`src/rtl/stack_unit.sv`:
```
// ============================================================================
//  Module   : stack_unit
//  Purpose  : Operand stack with PUSH / POP / POP2 / CLEAR over a valid/ready
//             handshake, sticky overflow and underflow flags.
//  Revision : 1.0 - initial release
// ============================================================================
`default_nettype none

module stack_unit #(
    parameter int WIDTH = 8,
    parameter int DEPTH = 8,
    parameter int CW    = $clog2(DEPTH) + 1
) (
    input  logic             clk,
    input  logic             rst_n,
    input  logic             i_cmd_valid,
    input  logic [1:0]       i_cmd_op,
    output logic             o_cmd_ready,
    input  logic [WIDTH-1:0] i_push_data,
    output logic [WIDTH-1:0] o_a_out,
    output logic [WIDTH-1:0] o_b_out,
    output logic             o_done,
    output logic [CW-1:0]    o_count,
    output logic             o_empty,
    output logic             o_full,
    output logic             o_err_ovf,
    output logic             o_err_udf
);

    localparam logic [1:0]    c_op_push  = 2'b00;
    localparam logic [1:0]    c_op_pop   = 2'b01;
    localparam logic [1:0]    c_op_pop2  = 2'b10;
    localparam logic [1:0]    c_op_clear = 2'b11;
    localparam logic [CW-1:0] c_one      = CW'(1);
    localparam logic [CW-1:0] c_two      = CW'(2);
    localparam logic [CW-1:0] c_full     = CW'(DEPTH);

    typedef enum logic [0:0] {
        S_IDLE   = 1'b0,
        S_POP2_B = 1'b1
    } state_t;

    state_t             r_state;
    logic [CW-1:0]      r_sp;
    logic [WIDTH-1:0]   r_mem [DEPTH];
    logic [WIDTH-1:0]   r_a;
    logic [WIDTH-1:0]   r_b;
    logic               r_done;
    logic               r_ovf;
    logic               r_udf;

    logic               w_accept;
    logic               w_full;
    logic [CW-1:0]      w_sp_m1;
    logic [WIDTH-1:0]   w_top;

    assign w_accept = i_cmd_valid && (r_state == S_IDLE);
    assign w_full   = (r_sp == c_full);
    assign w_sp_m1  = r_sp - c_one;
    assign w_top    = r_mem[w_sp_m1[CW-2:0]];

    // Storage is deliberately left out of reset.
    always_ff @(posedge clk) begin
        if (w_accept && (i_cmd_op == c_op_push) && !w_full) begin
            r_mem[r_sp[CW-2:0]] <= i_push_data;
        end
    end

    always_ff @(posedge clk or negedge rst_n) begin
        if (!rst_n) begin
            r_state <= S_IDLE;
            r_sp    <= '0;
            r_a     <= '0;
            r_b     <= '0;
            r_done  <= 1'b0;
            r_ovf   <= 1'b0;
            r_udf   <= 1'b0;
        end else begin
            r_done <= 1'b0;
            case (r_state)
                S_IDLE: begin
                    if (w_accept) begin
                        r_done <= 1'b1;
                        case (i_cmd_op)
                            c_op_push: begin
                                if (!w_full) r_sp  <= r_sp + c_one;
                                else         r_ovf <= 1'b1;
                            end
                            c_op_pop: begin
                                if (r_sp != '0) begin
                                    r_a  <= w_top;
                                    r_sp <= w_sp_m1;
                                end else begin
                                    r_udf <= 1'b1;
                                end
                            end
                            c_op_pop2: begin
                                // Second operand is fetched in S_POP2_B; done waits for it.
                                if (r_sp >= c_two) begin
                                    r_a     <= w_top;
                                    r_sp    <= w_sp_m1;
                                    r_done  <= 1'b0;
                                    r_state <= S_POP2_B;
                                end else begin
                                    r_udf <= 1'b1;
                                end
                            end
                            c_op_clear: begin
                                r_sp  <= '0;
                                r_ovf <= 1'b0;
                                r_udf <= 1'b0;
                            end
                            default: ;
                        endcase
                    end
                end
                S_POP2_B: begin
                    r_b     <= w_top;
                    r_sp    <= w_sp_m1;
                    r_done  <= 1'b1;
                    r_state <= S_IDLE;
                end
                default: r_state <= S_IDLE;
            endcase
        end
    end

    assign o_cmd_ready = (r_state == S_IDLE);
    assign o_a_out     = r_a;
    assign o_b_out     = r_b;
    assign o_done      = r_done;
    assign o_count     = r_sp;
    assign o_empty     = (r_sp == '0);
    assign o_full      = w_full;
    assign o_err_ovf   = r_ovf;
    assign o_err_udf   = r_udf;

endmodule

`default_nettype wire
```
`config.mk`:
```
export PLATFORM = asap7
export DESIGN_NAME = stack_unit
export DESIGN_NICKNAME = d
export VERILOG_FILES = /design/src/rtl/stack_unit.sv
export SDC_FILE = /design/constraint.sdc
export NUM_CORES = 1
export LEC_CHECK = 0
export BUFFER_PORTS_ARGS = -buffer_cell BUFx4_ASAP7_75t_R
export CORE_ASPECT_RATIO = 1.1
export CORE_MARGIN = 1.2
export CORE_UTILIZATION = 60
export CORNER = BC
export CTS_CLUSTER_DIAMETER = 30
export DETAILED_ROUTE_END_ITERATION = 7
export PLACE_DENSITY_LB_ADDON = 0.15
export SLEW_MARGIN = 20
export SYNTH_ARGS = -nofsm -noshare
export SYNTH_HDL_FRONTEND = slang
export SYNTH_SLANG_ARGS = --single-unit
```
`constraint.sdc`:
```
# times in ps, capacitances in fF
create_clock -name clk -period 250 [get_ports clk]
set_input_delay 12.5 -clock clk [delete_from_list [all_inputs] [get_ports clk]]
set_output_delay 12.5 -clock clk [all_outputs]
set_load 0.5 [all_outputs]
```
**Word-level counts from Yosys, hierarchy flattened**

Memories as Yosys holds them, arrays and structs flattened.
Index checks and enable logic that the tools add are counted.

- Equality and inequality tests: 13
- Bitwise gates (word level): 1
- Muxes and demuxes: 24
- Magnitude comparators: 1
- Add/sub/neg operators: 2
- Reductions and logical operators: 14

Operator list:

| cell | count |
|---|---|
| 4-bit two-way mux | 4 |
| 8-bit two-way mux | 2 |
| 4-bit case mux with 4 select lines | 1 |
| 8-bit case mux with 2 select lines | 1 |
| 1-bit two-way mux | 11 |
| 2-bit inequality test (second input constant) | 5 |
| 5-bit AND reduction | 2 |
| 3-bit inequality test (second input constant) | 3 |
| 4-bit case mux with 2 select lines | 1 |
| 4-bit AND reduction | 2 |
| 1-bit case mux with 2 select lines | 3 |
| 4-bit by 1-bit adder with 4-bit output (second input constant) | 1 |
| 2-bit == test (second input constant) | 2 |
| 4-bit == test (second input constant) | 1 |
| 4-bit by 2-bit >= comparator with 1-bit output (second input constant) | 1 |
| 4-bit logical NOT | 1 |
| 2-bit nonzero test | 2 |
| 4-bit nonzero test | 1 |
| 4-bit by 1-bit subtractor with 4-bit output (second input constant) | 1 |
| 1-bit logical AND | 3 |
| 1-bit case mux with 3 select lines | 1 |
| 3-bit nonzero test | 1 |
| 2-bit by 1-bit == test with 1-bit output (second input constant) | 1 |
| 2-bit logical NOT | 1 |
| other kinds (3) | 3 |

- Output and inout bits: 26
- Flip-flop bits (word level): 24
- Bits in writable memories: 64
- Word-level logic and storage cells: 63
- Memories: 1
- Bits of input ports: 13

Memories:

| memory | depth | bits a word | rd ports | clocked after Yosys merged registers in | write ports | RTL line | source |
|---|---|---|---|---|---|---|---|
| r_mem | 8 | 8 | 1 | 0 | 1 | 45 | `logic [WIDTH-1:0] r_mem [DEPTH];` |

**Logic depth before layout (Yosys ltp)**

Gate-level depths: netlist of run 1.

- Depth after elaboration: 6
- Depth in mapped cells: 8
- Depth with buffers taken out: 5

**Least setup slack after synthesis of run 1**

No wires, ideal clock.

- Kind: reg2reg
- Start point: register r_sp[0] (netlist: o_count[0])
- End point: memory r_mem[1][5]
- Data required time: 235.0 ps
- Path slack: 43.4 ps
- Clock period less this slack: 206.6 ps
- Data arrival time: 191.6 ps
- Setup time: 15.0 ps
- Cell stages (with the launch flop): 9
- Path buffers: 3
- Path through: DFFASRHQNx1 INVx1 BUFx2 NAND2x1 OR3x1 BUFx3 BUFx3 NAND2x1 OA21x2

- Word-level cells in the longest chain between the ends: 5

Ends and longest elaborated chain:

| element | RTL line | source |
|---|---|---|
| from (decl) | 44 | `logic [CW-1:0] r_sp;` |
| from (signal assigned) | 86 | `if (!w_full) r_sp <= r_sp + c_one;` |
| from (signal assigned) | 92 | `r_sp <= w_sp_m1;` |
| from (signal assigned) | 101 | `r_sp <= w_sp_m1;` |
| 4-bit == test | 58 | `assign w_full = (r_sp == c_full);` |
| 1-bit logical NOT | n/a |  |
| 1-bit logical AND | 64 | `if (w_accept && (i_cmd_op == c_op_push) && !w_full) begin` |
| 1-bit two-way mux | 64 |  |
| 1-bit two-way mux (not written as such) | 65 | `r_mem[r_sp[CW-2:0]] <= i_push_data;` |
| to (decl) | 45 |  |

Several ways; a longest one is shown, not always the timed one.

**Final worst setup path of run 1**

- Start point: register r_sp[1] (netlist: o_count[1])
- End point: register r_b[6] (netlist: o_b_out[6])

- Word-level cells in the longest chain between the ends: 2

Ends and longest elaborated chain:

| element | RTL line | source |
|---|---|---|
| 4-bit by 1-bit subtractor with 4-bit output | 59 | `assign w_sp_m1 = r_sp - c_one;` |
| memory 8 x 8 bit | n/a |  |
| to (signal assigned) | 118 | `r_b <= w_top;` |
| to (decl) | 47 | `logic [WIDTH-1:0] r_b;` |

No other way between the ends.
A chain may end at the register's enable or synchronous reset.

==> key figures, run 1 <==
Route
  • Vias per cell: 6.671
  • Routed vias: 4356
  • Routed len/inst: 1.761 um
  • Antenna Nets Post-Route: 0
  • First-iteration detailed-routing DRC count: 103
  • Residual DRC: 0
  • DR pass1 iterations: 4
  • Final WL: approximately 1200 um

Placement
  • HPWL after DPL: 806.5 um
  • Post-DP Area: around 69 um2
  • I/O Buffers: 38
  • Placer Congestion: 0.5700

Yosys
  • Synthesis Warnings: 1
  • Register area share after synthesis: 0.4331
  • Yosys top cell area share: 0.2912
  • Area fraction in compound gates after synthesis: 0.2268
  • Post-synthesis simple-gate area fraction: 0.2320
  • Ys flop type: DFFHQNx1
  • Synthesized flop and latch total: 88
  • Synth unique cells: 32
  • Top-count cell post-synth: NAND2x1
  • Mapped Area: ~64 um2
  • Gate Count Post-Synth: 491
  • Synth cell count leaders: 78 x NAND2x1, 64 x DFFHQNx1, 57 x INVx1
  • Main combinational cell family by area after synthesis: simple AND/OR/NAND/NOR gates
  • Post-synth ARST share: 0.2727
  • Leading area contributor after synthesis: DFFHQNx1
  • XOR/XNOR Fraction of Synth Area: 0.007507
  • Area contributors post-synth: DFFHQNx1 29%, DFFASRHQNx1 14%, NAND2x1 11%
  • Adder-cell share of the synthesized area: 0
  • Syn Area/Cell: 0.1305 um2

Worst hold path
  • Hold/Removal Path Class: input pin to async pin

STA
  • Slew Viols, Final: 0
  • Period utilisation layout: 0.9075
  • Fin. Hold Viols: 0
  • Slew headroom: 0.7550
  • Fin Setup TNS: 0 ps
  • RSZ-0062 raised after global routing: no
  • Fmax: roughly 4400 MHz
  • Worst Skew: 4.500 ps
  • Tmin final: about 230 ps
  • Worst-Margin Slew: approximately 78 ps
  • Final setup viols: 0

Layout
  • Nets@finish: approximately 580
  • Layout area overhead: 13.44%
  • Post-route cell area: roughly 73 um2
  • Final Util: 0.7065
  • Fill cells: around 570
  • Layout cell share with drive strength beyond 1: 0.3235
  • Ant. Diodes: 0

GRT
  • Vias in the first global route: about 4100
  • Total GRT Usage: 0.08937
  • First-pass GRT wire length: 1919 um
  • GRT overflow: 0
  • Largest net degree at the start of global routing: 35

CTS
  • H-tree level count: 3
  • Worst-Skew Late Latency: 49 ps
  • Postcts setup bufs: 0
  • Post-cts repair resize count: 0
  • TritonCTS clock tree: built
  • Num CTS Buffers: 9
  • Clk sinks: 88
  • Post-CTS Hold Buffers: 26
  • Root buf cell: BUFx2
  • Max clock buf depth: 2
  • Clock transition at path regs: between 30 and 40 ps

Power
  • Leakage: roughly 42 nW
  • Logic gate share of total power: 0.475
  • Max VDD drop: between 10 and 15 mV
  • Internal: roughly 1.8 mW
  • Pwr/cell area: 38520 nW/um2
  • Reg power frac: 0.410
  • Switching part of the total: 0.3472
  • Net load switching power: between 0.9 and 1 mW
  • Clock share of power: 0.115

Floorplanning
  • Die ar.: about 160 um2
  • DIE WIDTH: between 10 and 15 um
  • Die height: ~13 um
  • Initial core utilization: 0.6228
  • I/O pins: 39
  • Row count: 39
  • Core box area: 102.9 um2

Flow run
  • Max-cap violations: 0

Setup path
  • Worst setup SP type: register
  • CP Capture Type: register
  • Arrival @ worst endpoint: about 260 ps
  • Largest fanout on the critical path: 26
  • Critical path type: register to register
  • Required time of the critical path: roughly 290 ps

Run status
  • Result of the run: complete, no violations
-- logic make-up (layout without fill, tap and decap cells) --
| group | Yosys count | count (layout) |
|---|---|---|
| other cells | 1 | 24 |
| simple gates | 165 | 165 |
| xor+xnor | 3 | 3 |
| flops | 88 | 88 |
| compound gates | 138 | 138 |
| buf+inv | 96 | 157 |
-- final cells by class --
| cell class | count | area [um2] | area share |
|---|---|---|---|
| multi-input combinational | 306 | 29.89 | 0.4111 |
| sequential | 88 | 27.76 | 0.3818 |
| timing repair buffer | 82 | 7.450 | 0.1025 |
| inverter | 59 | 2.624 | 0.03609 |
| tap | 78 | 2.274 | 0.03128 |
| clock buffer | 14 | 1.429 | 0.01965 |
| tie | 24 | 1.050 | 0.01444 |
| clock inverter | 2 | 0.2333 | 0.003208 |
-- power by group through the flow --
| stage | registers [mW] | logic, mW | clock network (mW) |
|---|---|---|---|
| after floorplan | 1.14 | 1.11 | 0 |
| after global placement | 1.17 | 1.30 | 0 |
| after detailed placement | 1.17 | 1.32 | 0 |
| after CTS | 1.15 | 1.33 | 0.323 |
| after global routing | 1.17 | 1.39 | 0.338 |
| final | 1.15 | 1.33 | 0.322 |
-- stage by stage --
stage	worst slack, ps	instances	hold WS, ps	power [mW]
floorplan	43.39	514	-4.404	2.258
global placement	36.45	610	20.47	2.473
detailed placement	35.76	610	20.37	2.486
CTS	30.11	652	0.6633	2.803
global route	21.12	653	5.052	2.894
finish	23.11	653	6.905	2.801
-- sequential cells by signal, summed over array words and instances (netlist names) --
name	count
r_mem	64
o_b_out	8
o_a_out	8
o_err_udf	1
o_done	1
o_err_ovf	1
o_count	4
r_state	1
-- cells in the final DEF, fill, tap and decap left out --
| cell | Yosys | final |
|---|---|---|
| OR5x1 | 2 | 2 |
| OAI21x1 | 2 | 2 |
| XNOR2x2 | 2 | 2 |
| AO221x1 | 3 | 3 |
| AOI21x1 | 17 | 17 |
| OA21x2 | 45 | 45 |
| BUFx8 | 0 | 2 |
| OR3x1 | 26 | 26 |
| INVx3 | 1 | 1 |
| BUFx2 | 13 | 37 |
| NAND2x1 | 78 | 78 |
| BUFx6f | 5 | 2 |
| NOR2x1 | 31 | 31 |
| AND4x1 | 5 | 5 |
| DFFHQNx1 | 64 | 64 |
| NOR2x2 | 1 | 1 |
| BUFx3 | 14 | 15 |
| OR2x2 | 2 | 2 |
| OR4x1 | 3 | 3 |
| OA211x2 | 31 | 31 |
| AND3x1 | 13 | 13 |
| BUFx12 | 0 | 1 |
| AND2x2 | 3 | 3 |
| AO21x1 | 38 | 38 |
| BUFx4f | 3 | 1 |
| XOR2x2 | 1 | 1 |
| DFFASRHQNx1 | 24 | 24 |
| TIEHIx1 | 1 | 24 |
| INVx1 | 57 | 57 |
| INVx6 | 0 | 2 |
| AOI22x1 | 1 | 1 |
| NAND3x2 | 1 | 1 |
| BUFx4 | 0 | 38 |
| AOI221x1 | 1 | 1 |
| INVx2 | 1 | 1 |
-- worst max-delay path, stage by stage, from the launching register on --
cell and delay (ps):
DFFASRHQNx1 77, BUFx3 42, NAND2x1 15, OA211x2 21, OR3x1 17, AND3x1 19
AO21x1 12
-- layer usage --
metal,routed length (um),GRT usage
M7,0,0
M6,0,0
M5,22,0.02195
M4,97,0.02135
M3,566,0.1839
M2,465,0.2070
-- path summary, 6_finish.rpt --
kind	startpoint	end	slack (ps)	cells past startpoint
max in group asynchronous	rst_n	o_count[2]	220	4
worst min-delay path	rst_n	o_b_out[6]	7	4
worst min register to register	o_a_out[4]	o_a_out[4]	40	1
worst max-delay path	o_count[1]	o_b_out[6]	23	6
min in group clk	i_cmd_op[1]	o_err_ovf	7	4
worst max register to register	o_count[1]	o_b_out[6]	23	6
No activity file was read; power rests on OpenSTA's default activity.
==> run 2: changes to the inputs <==
Settings changed: CORE_ASPECT_RATIO 1.1 to default.
==> key figures, run 2 (synthesized netlist as in run 1, its figures left out) <==
Placement
  • I/O Buffers: 38 (unchanged)
  • Placer Congestion: 0.5655 (was 0.5700)
  • HPWL after DPL: 837.8 um (was 806.5 um)

STA
  • RSZ-0062 raised after global routing: no (unchanged)
  • Worst Skew: 4.401 ps (was 4.500 ps)
  • Fin. Hold Viols: 0 (unchanged)
  • Slew headroom: 0.7241 (was 0.7550)
  • Final Hold Slack: 6.506 ps (was 6.905 ps)
  • Period utilisation layout: 0.8778 (was 0.9075)
  • Worst-Margin Slew: 88.30 ps (was 78.39 ps)
  • Final setup viols: 0 (unchanged)
  • Slew Viols, Final: 0 (unchanged)
  • Fin Setup TNS: 0 ps (unchanged)
  • Fmax: 4557 MHz (was 4408 MHz)
  • Tmin final: 219.5 ps (was 226.9 ps)

CTS
  • Clock transition at path regs: 32 ps (about the same)
  • Postcts setup bufs: 0 (unchanged)
  • Clk sinks: 88 (unchanged)
  • Num CTS Buffers: 9 (unchanged)
  • Root buf cell: BUFx2 (unchanged)
  • TritonCTS clock tree: built (unchanged)
  • Worst-Skew Late Latency: 50 ps (was 49 ps)
  • Max clock buf depth: 2 (unchanged)
  • H-tree level count: 3 (unchanged)

Floorplanning
  • Core box area: 102.5 um2 (was 102.9 um2)
  • Initial core utilization: 0.6253 (was 0.6228)
  • I/O pins: 39 (unchanged)
  • Die height: 12.74 um (was 13.24 um)
  • DIE WIDTH: 12.74 um (was 12.25 um)
  • Die ar.: 162.2 um2 (about the same)
  • Row count: 37 (was 39)

Setup path
  • Critical path startpoint: o_count[1] (unchanged)
  • Largest fanout on the critical path: 61 (was 26)
  • Critical path type: register to register (unchanged)
  • Reg-to-Reg Start: o_count[1] (unchanged)
  • CP Capture Type: register (unchanged)
  • Required time of the critical path: 286 ps (was 287 ps)
  • Worst setup SP type: register (unchanged)
  • Critical path endpoint: o_b_out[3] (was o_b_out[6])
  • Worst reg-to-reg path cell count: 7 (was 6)
  • RR Endpoint: o_b_out[3] (was o_b_out[6])
  • Arrival @ worst endpoint: 256 ps (was 264 ps)
  • FF-to-FF setup slack: 31 ps (was 23 ps)

Layout
  • Nets@finish: 583 (unchanged)
  • Layout area overhead: 13.12% (was 13.44%)
  • Largest register FFs: 64 (unchanged)
  • Most common cell after layout, fill and taps aside: NAND2x1 (unchanged)
  • Layout cell share with drive strength beyond 1: 0.3217 (was 0.3235)
  • Most frequent cells in the layout: 78 x NAND2x1, 64 x DFFHQNx1, 58 x INVx1 (was 78 x NAND2x1, 64 x DFFHQNx1, 57 x INVx1)
  • Ant. Diodes: 0 (unchanged)

GRT
  • GRT overflow: 0 (unchanged)
  • Total GRT Usage: 0.09424 (was 0.08937)
  • Vias in the first global route: 4001 (was 4096)
  • First-pass GRT wire length: 1983 um (was 1919 um)
  • Largest net degree at the start of global routing: 62 (was 35)

Route
  • DR pass1 iterations: 4 (unchanged)
  • Routed vias: 4428 (was 4356)
  • Vias per cell: 6.823 (was 6.671)
  • Antenna Nets Post-Route: 0 (unchanged)
  • First-iteration detailed-routing DRC count: 166 (was 103)
  • Final WL: 1223 um (was 1150 um)
  • Routed len/inst: 1.884 um (was 1.761 um)
  • Residual DRC: 0 (unchanged)

Run status
  • Result of the run: complete, no violations (unchanged)

Power
  • Pwr/cell area: 37950 nW/um2 (was 38520 nW/um2)
  • Leakage: 42.24 nW (was 42.39 nW)
  • Max VDD drop: 12.92 mV (was 12.63 mV)

Flow run
  • Max-cap violations: 0 (unchanged)

Worst hold path
  • Hold/Removal Path Class: input pin to async pin (unchanged)
## run 2: cell count changes in the layout (fill, tap and decap cells not counted)
| cell | change |
|---|---|
| INVx4 | +1 |
| INVx6 | -2 |
| CKINVDCx5p33 | +1 |
| BUFx12 | -1 |
| BUFx8 | -2 |
| BUFx4f | +1 |
| BUFx3 | -1 |
| INVx5 | +1 |
| INVx1 | +1 |
| BUFx6f | +1 |
## run 2: cell type report
cell class / count / area (um2)
Fill cell: 566 / 29.99
Inverter: 59 / 2.624
Tie cell: 24 / 1.050
Clock inverter: 4 / 0.5540
Multi-Input combinational cell: 306 / 29.89
Tap cell: 74 / 2.158
Clock buffer: 12 / 0.9623
Sequential cell: 88 / 27.76
Timing Repair Buffer: 82 / 7.509
## run 2: power breakdown
| group | leakage [nW] | switching (mW) | total [mW] | internal (mW) |
|---|---|---|---|---|
| clock network | 0.866 | 0.189 | 0.273 | 0.0840 |
| registers | 11.8 | 0.188 | 1.14 | 0.951 |
| logic | 29.6 | 0.597 | 1.34 | 0.741 |
| total | 42.2 | 0.975 | 2.75 | 1.78 |
## run 2: layer usage
layer / GRT usage / routed length [um] / vias up
M1: - / - / 1752
M2: 0.2258 / 485 / 2389
M3: 0.1841 / 590 / 264
M4: 0.02601 / 121 / 23
M5: 0.02477 / 25 / 0
M6: 0 / 0 / 0
M7: 0 / 0 / -
## run 2: what timing repair did
| action | CTS | global route |
|---|---|---|
| hold buffers | 27 | 0 |
| resized for setup | 0 | 0 |
| endpoints found under the hold margin | 92 | 0 |
## run 2: critical path, cell delays in order (launching register included)
cell and delay, ps:
DFFASRHQNx1 47, BUFx3 25, BUFx6f 29, NAND2x1 21, OA211x2 22, OR3x1 15, AND3x1 19, AO21x1 12
## run 2: worst min path at each step
stage / to / slack [ps] / cells after the start
CTS: o_err_ovf / 6 / 4
finish: o_b_out[0] / 7 / 4
global route: o_b_out[0] / 5 / 4
global placement: o_a_out[6] / 21 / 1
detailed placement: o_a_out[0] / 20 / 1
floorplan: o_a_out[0] / -4 / 0
## run 2: metrics by stage
| step | total power, mW | area [um2] | instances | utilization | worst slack (ps) |
|---|---|---|---|---|---|
| after floorplan | 2.258 | 65.10 | 514 | - | 43.39 |
| final | 2.751 | 72.51 | 649 | 0.7074 | 30.54 |
| after global placement | 2.467 | 69.02 | 606 | 0.6734 | 43.65 |
| after CTS | 2.754 | 72.51 | 649 | 0.7074 | 35.07 |
| after detailed placement | 2.483 | 69.02 | 606 | 0.6734 | 42.25 |
| after global routing | 2.844 | 72.51 | 649 | 0.7074 | 26.39 |
==> run 3: changes to the inputs <==
Settings changed: ABC_AREA from default to 1, CORE_UTILIZATION 60 to 61.
==> key figures, run 3 <==
Yosys
  • Main combinational cell family by area after synthesis: simple AND/OR/NAND/NOR gates (unchanged)
  • Synthesis Warnings: 1 (unchanged)
  • Leading area contributor after synthesis: DFFHQNx1 (unchanged)
  • Post-synthesis simple-gate area fraction: 0.2717 (was 0.2320)
  • Synth unique cells: 30 (was 32)
  • Area contributors post-synth: DFFHQNx1 27%, DFFASRHQNx1 13%, NAND2x1 8.6% (was DFFHQNx1 29%, DFFASRHQNx1 14%, NAND2x1 11%)
  • Gate Count Post-Synth: 531 (was 491)
  • Register area share after synthesis: 0.4023 (was 0.4331)
  • Ys flop type: DFFHQNx1 (unchanged)
  • XOR/XNOR Fraction of Synth Area: 0.002324 (was 0.007507)
  • Synth cell count leaders: 96 x INVx1, 68 x NAND2x1, 65 x NOR2x1 (was 78 x NAND2x1, 64 x DFFHQNx1, 57 x INVx1)
  • Area fraction in compound gates after synthesis: 0.2166 (was 0.2268)
  • Syn Area/Cell: 0.1300 um2 (was 0.1305 um2)
  • Synthesized flop and latch total: 88 (unchanged)
  • Mapped Area: 69.01 um2 (was 64.09 um2)
  • Post-synth ARST share: 0.2727 (unchanged)
  • Adder-cell share of the synthesized area: 0 (unchanged)
  • Yosys top cell area share: 0.2704 (was 0.2912)
  • Top-count cell post-synth: INVx1 (was NAND2x1)

STA
  • Slew Viols, Final: 0 (unchanged)
  • Final setup viols: 0 (unchanged)
  • Worst-Margin Slew: 80.46 ps (was 88.30 ps)
  • RSZ-0062 raised after global routing: no (unchanged)
  • Tmin final: 233.7 ps (was 219.5 ps)
  • Fin Setup TNS: 0 ps (unchanged)
  • Fmax: 4279 MHz (was 4557 MHz)
  • Slew headroom: 0.7486 (was 0.7241)
  • Fin. Hold Viols: 0 (unchanged)
  • Worst Skew: 4.065 ps (was 4.401 ps)
  • Period utilisation layout: 0.9349 (was 0.8778)

Flow run
  • Max-cap violations: 0 (unchanged)

Placement
  • HPWL after DPL: 900.1 um (was 837.8 um)
  • Post-DP Area: 74.78 um2 (was 69.02 um2)
  • Placer Congestion: 0.5597 (was 0.5655)
  • I/O Buffers: 38 (unchanged)

GRT
  • First-pass GRT wire length: 2025 um (was 1983 um)
  • Total GRT Usage: 0.09439 (was 0.09424)
  • GRT overflow: 0 (unchanged)
  • Largest net degree at the start of global routing: 25 (was 62)
  • Vias in the first global route: 4231 (was 4001)

CTS
  • Root buf cell: BUFx2 (unchanged)
  • TritonCTS clock tree: built (unchanged)
  • Post-cts repair resize count: 0 (unchanged)
  • Post-CTS Hold Buffers: 31 (was 27)
  • Postcts setup bufs: 0 (unchanged)
  • Clock transition at path regs: 29 ps (was 32 ps)
  • Max clock buf depth: 2 (unchanged)
  • H-tree level count: 3 (unchanged)
  • Num CTS Buffers: 9 (unchanged)
  • Worst-Skew Late Latency: 49 ps (was 50 ps)
  • Clk sinks: 88 (unchanged)

Route
  • Antenna Nets Post-Route: 0 (unchanged)
  • First-iteration detailed-routing DRC count: 84 (was 166)
  • Vias per cell: 6.421 (was 6.823)
  • Residual DRC: 0 (unchanged)
  • Routed vias: 4533 (was 4428)
  • DR pass1 iterations: 4 (unchanged)
  • Routed len/inst: 1.745 um (was 1.884 um)
  • Final WL: 1232 um (was 1223 um)

Power
  • Pwr/cell area: 35590 nW/um2 (was 37950 nW/um2)
  • Max VDD drop: 12.94 mV (was 12.92 mV)
  • Net load switching power: 1.157 mW (was 0.9750 mW)
  • Leakage: 44.44 nW (was 42.24 nW)
  • Logic gate share of total power: 0.518 (was 0.486)
  • Switching part of the total: 0.4153 (was 0.3544)
  • Reg power frac: 0.388 (was 0.414)
  • Clock share of power: 0.094 (was 0.099)
  • Internal: 1.629 mW (was 1.776 mW)

Floorplanning
  • Core box area: 108.6 um2 (was 102.5 um2)
  • DIE WIDTH: 13.04 um (was 12.74 um)
  • Initial core utilization: 0.6355 (was 0.6253)
  • I/O pins: 39 (unchanged)
  • Die height: 13.04 um (was 12.74 um)
  • Die ar.: 169.9 um2 (was 162.2 um2)
  • Row count: 38 (was 37)

Setup path
  • Critical path type: register to primary output (was register to register)
  • Arrival @ worst endpoint: 221 ps (was 256 ps)
  • Required time of the critical path: 238 ps (was 286 ps)
  • Largest fanout on the critical path: 12 (was 61)
  • CP Capture Type: primary output (was register)
  • Worst setup SP type: register (unchanged)

Worst hold path
  • Hold/Removal Path Class: input pin to async pin (unchanged)

Layout
  • Most common cell after layout, fill and taps aside: INVx1 (was NAND2x1)
  • Largest register FFs: 64 (unchanged)
  • Layout cell share with drive strength beyond 1: 0.2317 (was 0.3217)
  • Layout area overhead: 13.44% (was 13.12%)
  • Ant. Diodes: 0 (unchanged)
  • Most frequent cells in the layout: 96 x INVx1, 68 x NAND2x1, 65 x NOR2x1 (was 78 x NAND2x1, 64 x DFFHQNx1, 58 x INVx1)
  • Post-route cell area: 78.28 um2 (was 72.51 um2)
  • Nets@finish: 638 (was 583)

Run status
  • Result of the run: complete, no violations (unchanged)
## run 3: area by class of cell
| class | instances | area, um2 |
|---|---|---|
| Clock buffer | 15 | 1.181 |
| Clock inverter | 1 | 0.05832 |
| Fill cell | 614 | 30.31 |
| Inverter | 101 | 4.593 |
| Multi-Input combinational cell | 317 | 33.85 |
| Sequential cell | 88 | 27.76 |
| Tap cell | 76 | 2.216 |
| Tie cell | 24 | 1.050 |
| Timing Repair Buffer | 84 | 7.567 |
## run 3: final timing paths
kind                        startpoint  cells after the start  slack (ps)          end
max in group asynchronous        rst_n                      4         219   o_a_out[0]
min                              rst_n                      4           7   o_count[0]
max reg2reg                 o_count[0]                      8          36  r_mem[6][0]
max                         o_count[2]                      5          16      o_empty
min reg2reg                r_mem[5][4]                      1          36  r_mem[5][4]
min in group clk           i_cmd_valid                      6           9   o_count[0]
## run 3: routing by layer
metal  wire length (um)  track usage  share of wire
M2                  476       0.2182           0.39
M4                   93      0.02182          0.075
M7                    0            0              0
M6                    0            0              0
M5                   32      0.02735          0.026
M3                  630       0.1928           0.51
## run 3: per-stage QoR
step	cells	hold slack [ps]	util	setup slack, ps	power, mW
after floorplan	554	-4.404	-	46.03	2.268
after detailed placement	659	20.01	0.6886	36.50	2.543
after global routing	706	4.060	0.7209	4.008	2.889
after global placement	659	20.12	0.6886	40.56	2.529
final	706	6.605	0.7209	16.28	2.786
after CTS	706	7.346	0.7209	13.69	2.798
## run 3: power by group through the flow
stage / combinational [mW] / sequential [mW] / clock [mW]
final: 1.44 / 1.08 / 0.261
after global routing: 1.52 / 1.09 / 0.277
after CTS: 1.45 / 1.08 / 0.262
after detailed placement: 1.44 / 1.11 / 0
after global placement: 1.43 / 1.10 / 0
after floorplan: 1.18 / 1.08 / 0
## run 3: critical path, cell delays in order (launching register included)
cell         delay (ps)
DFFASRHQNx1          63
INVx5                17
BUFx3                29
NOR2x1               23
AND2x4               21
BUFx4                18
## run 3: cell families after synthesis
kind of cell / Yosys count
and+or+nand+nor: 186
AOI/OAI and AO/OA: 130
buffers and inverters: 125
DFF: 88
xor gates and xnor gates: 1
other: 1
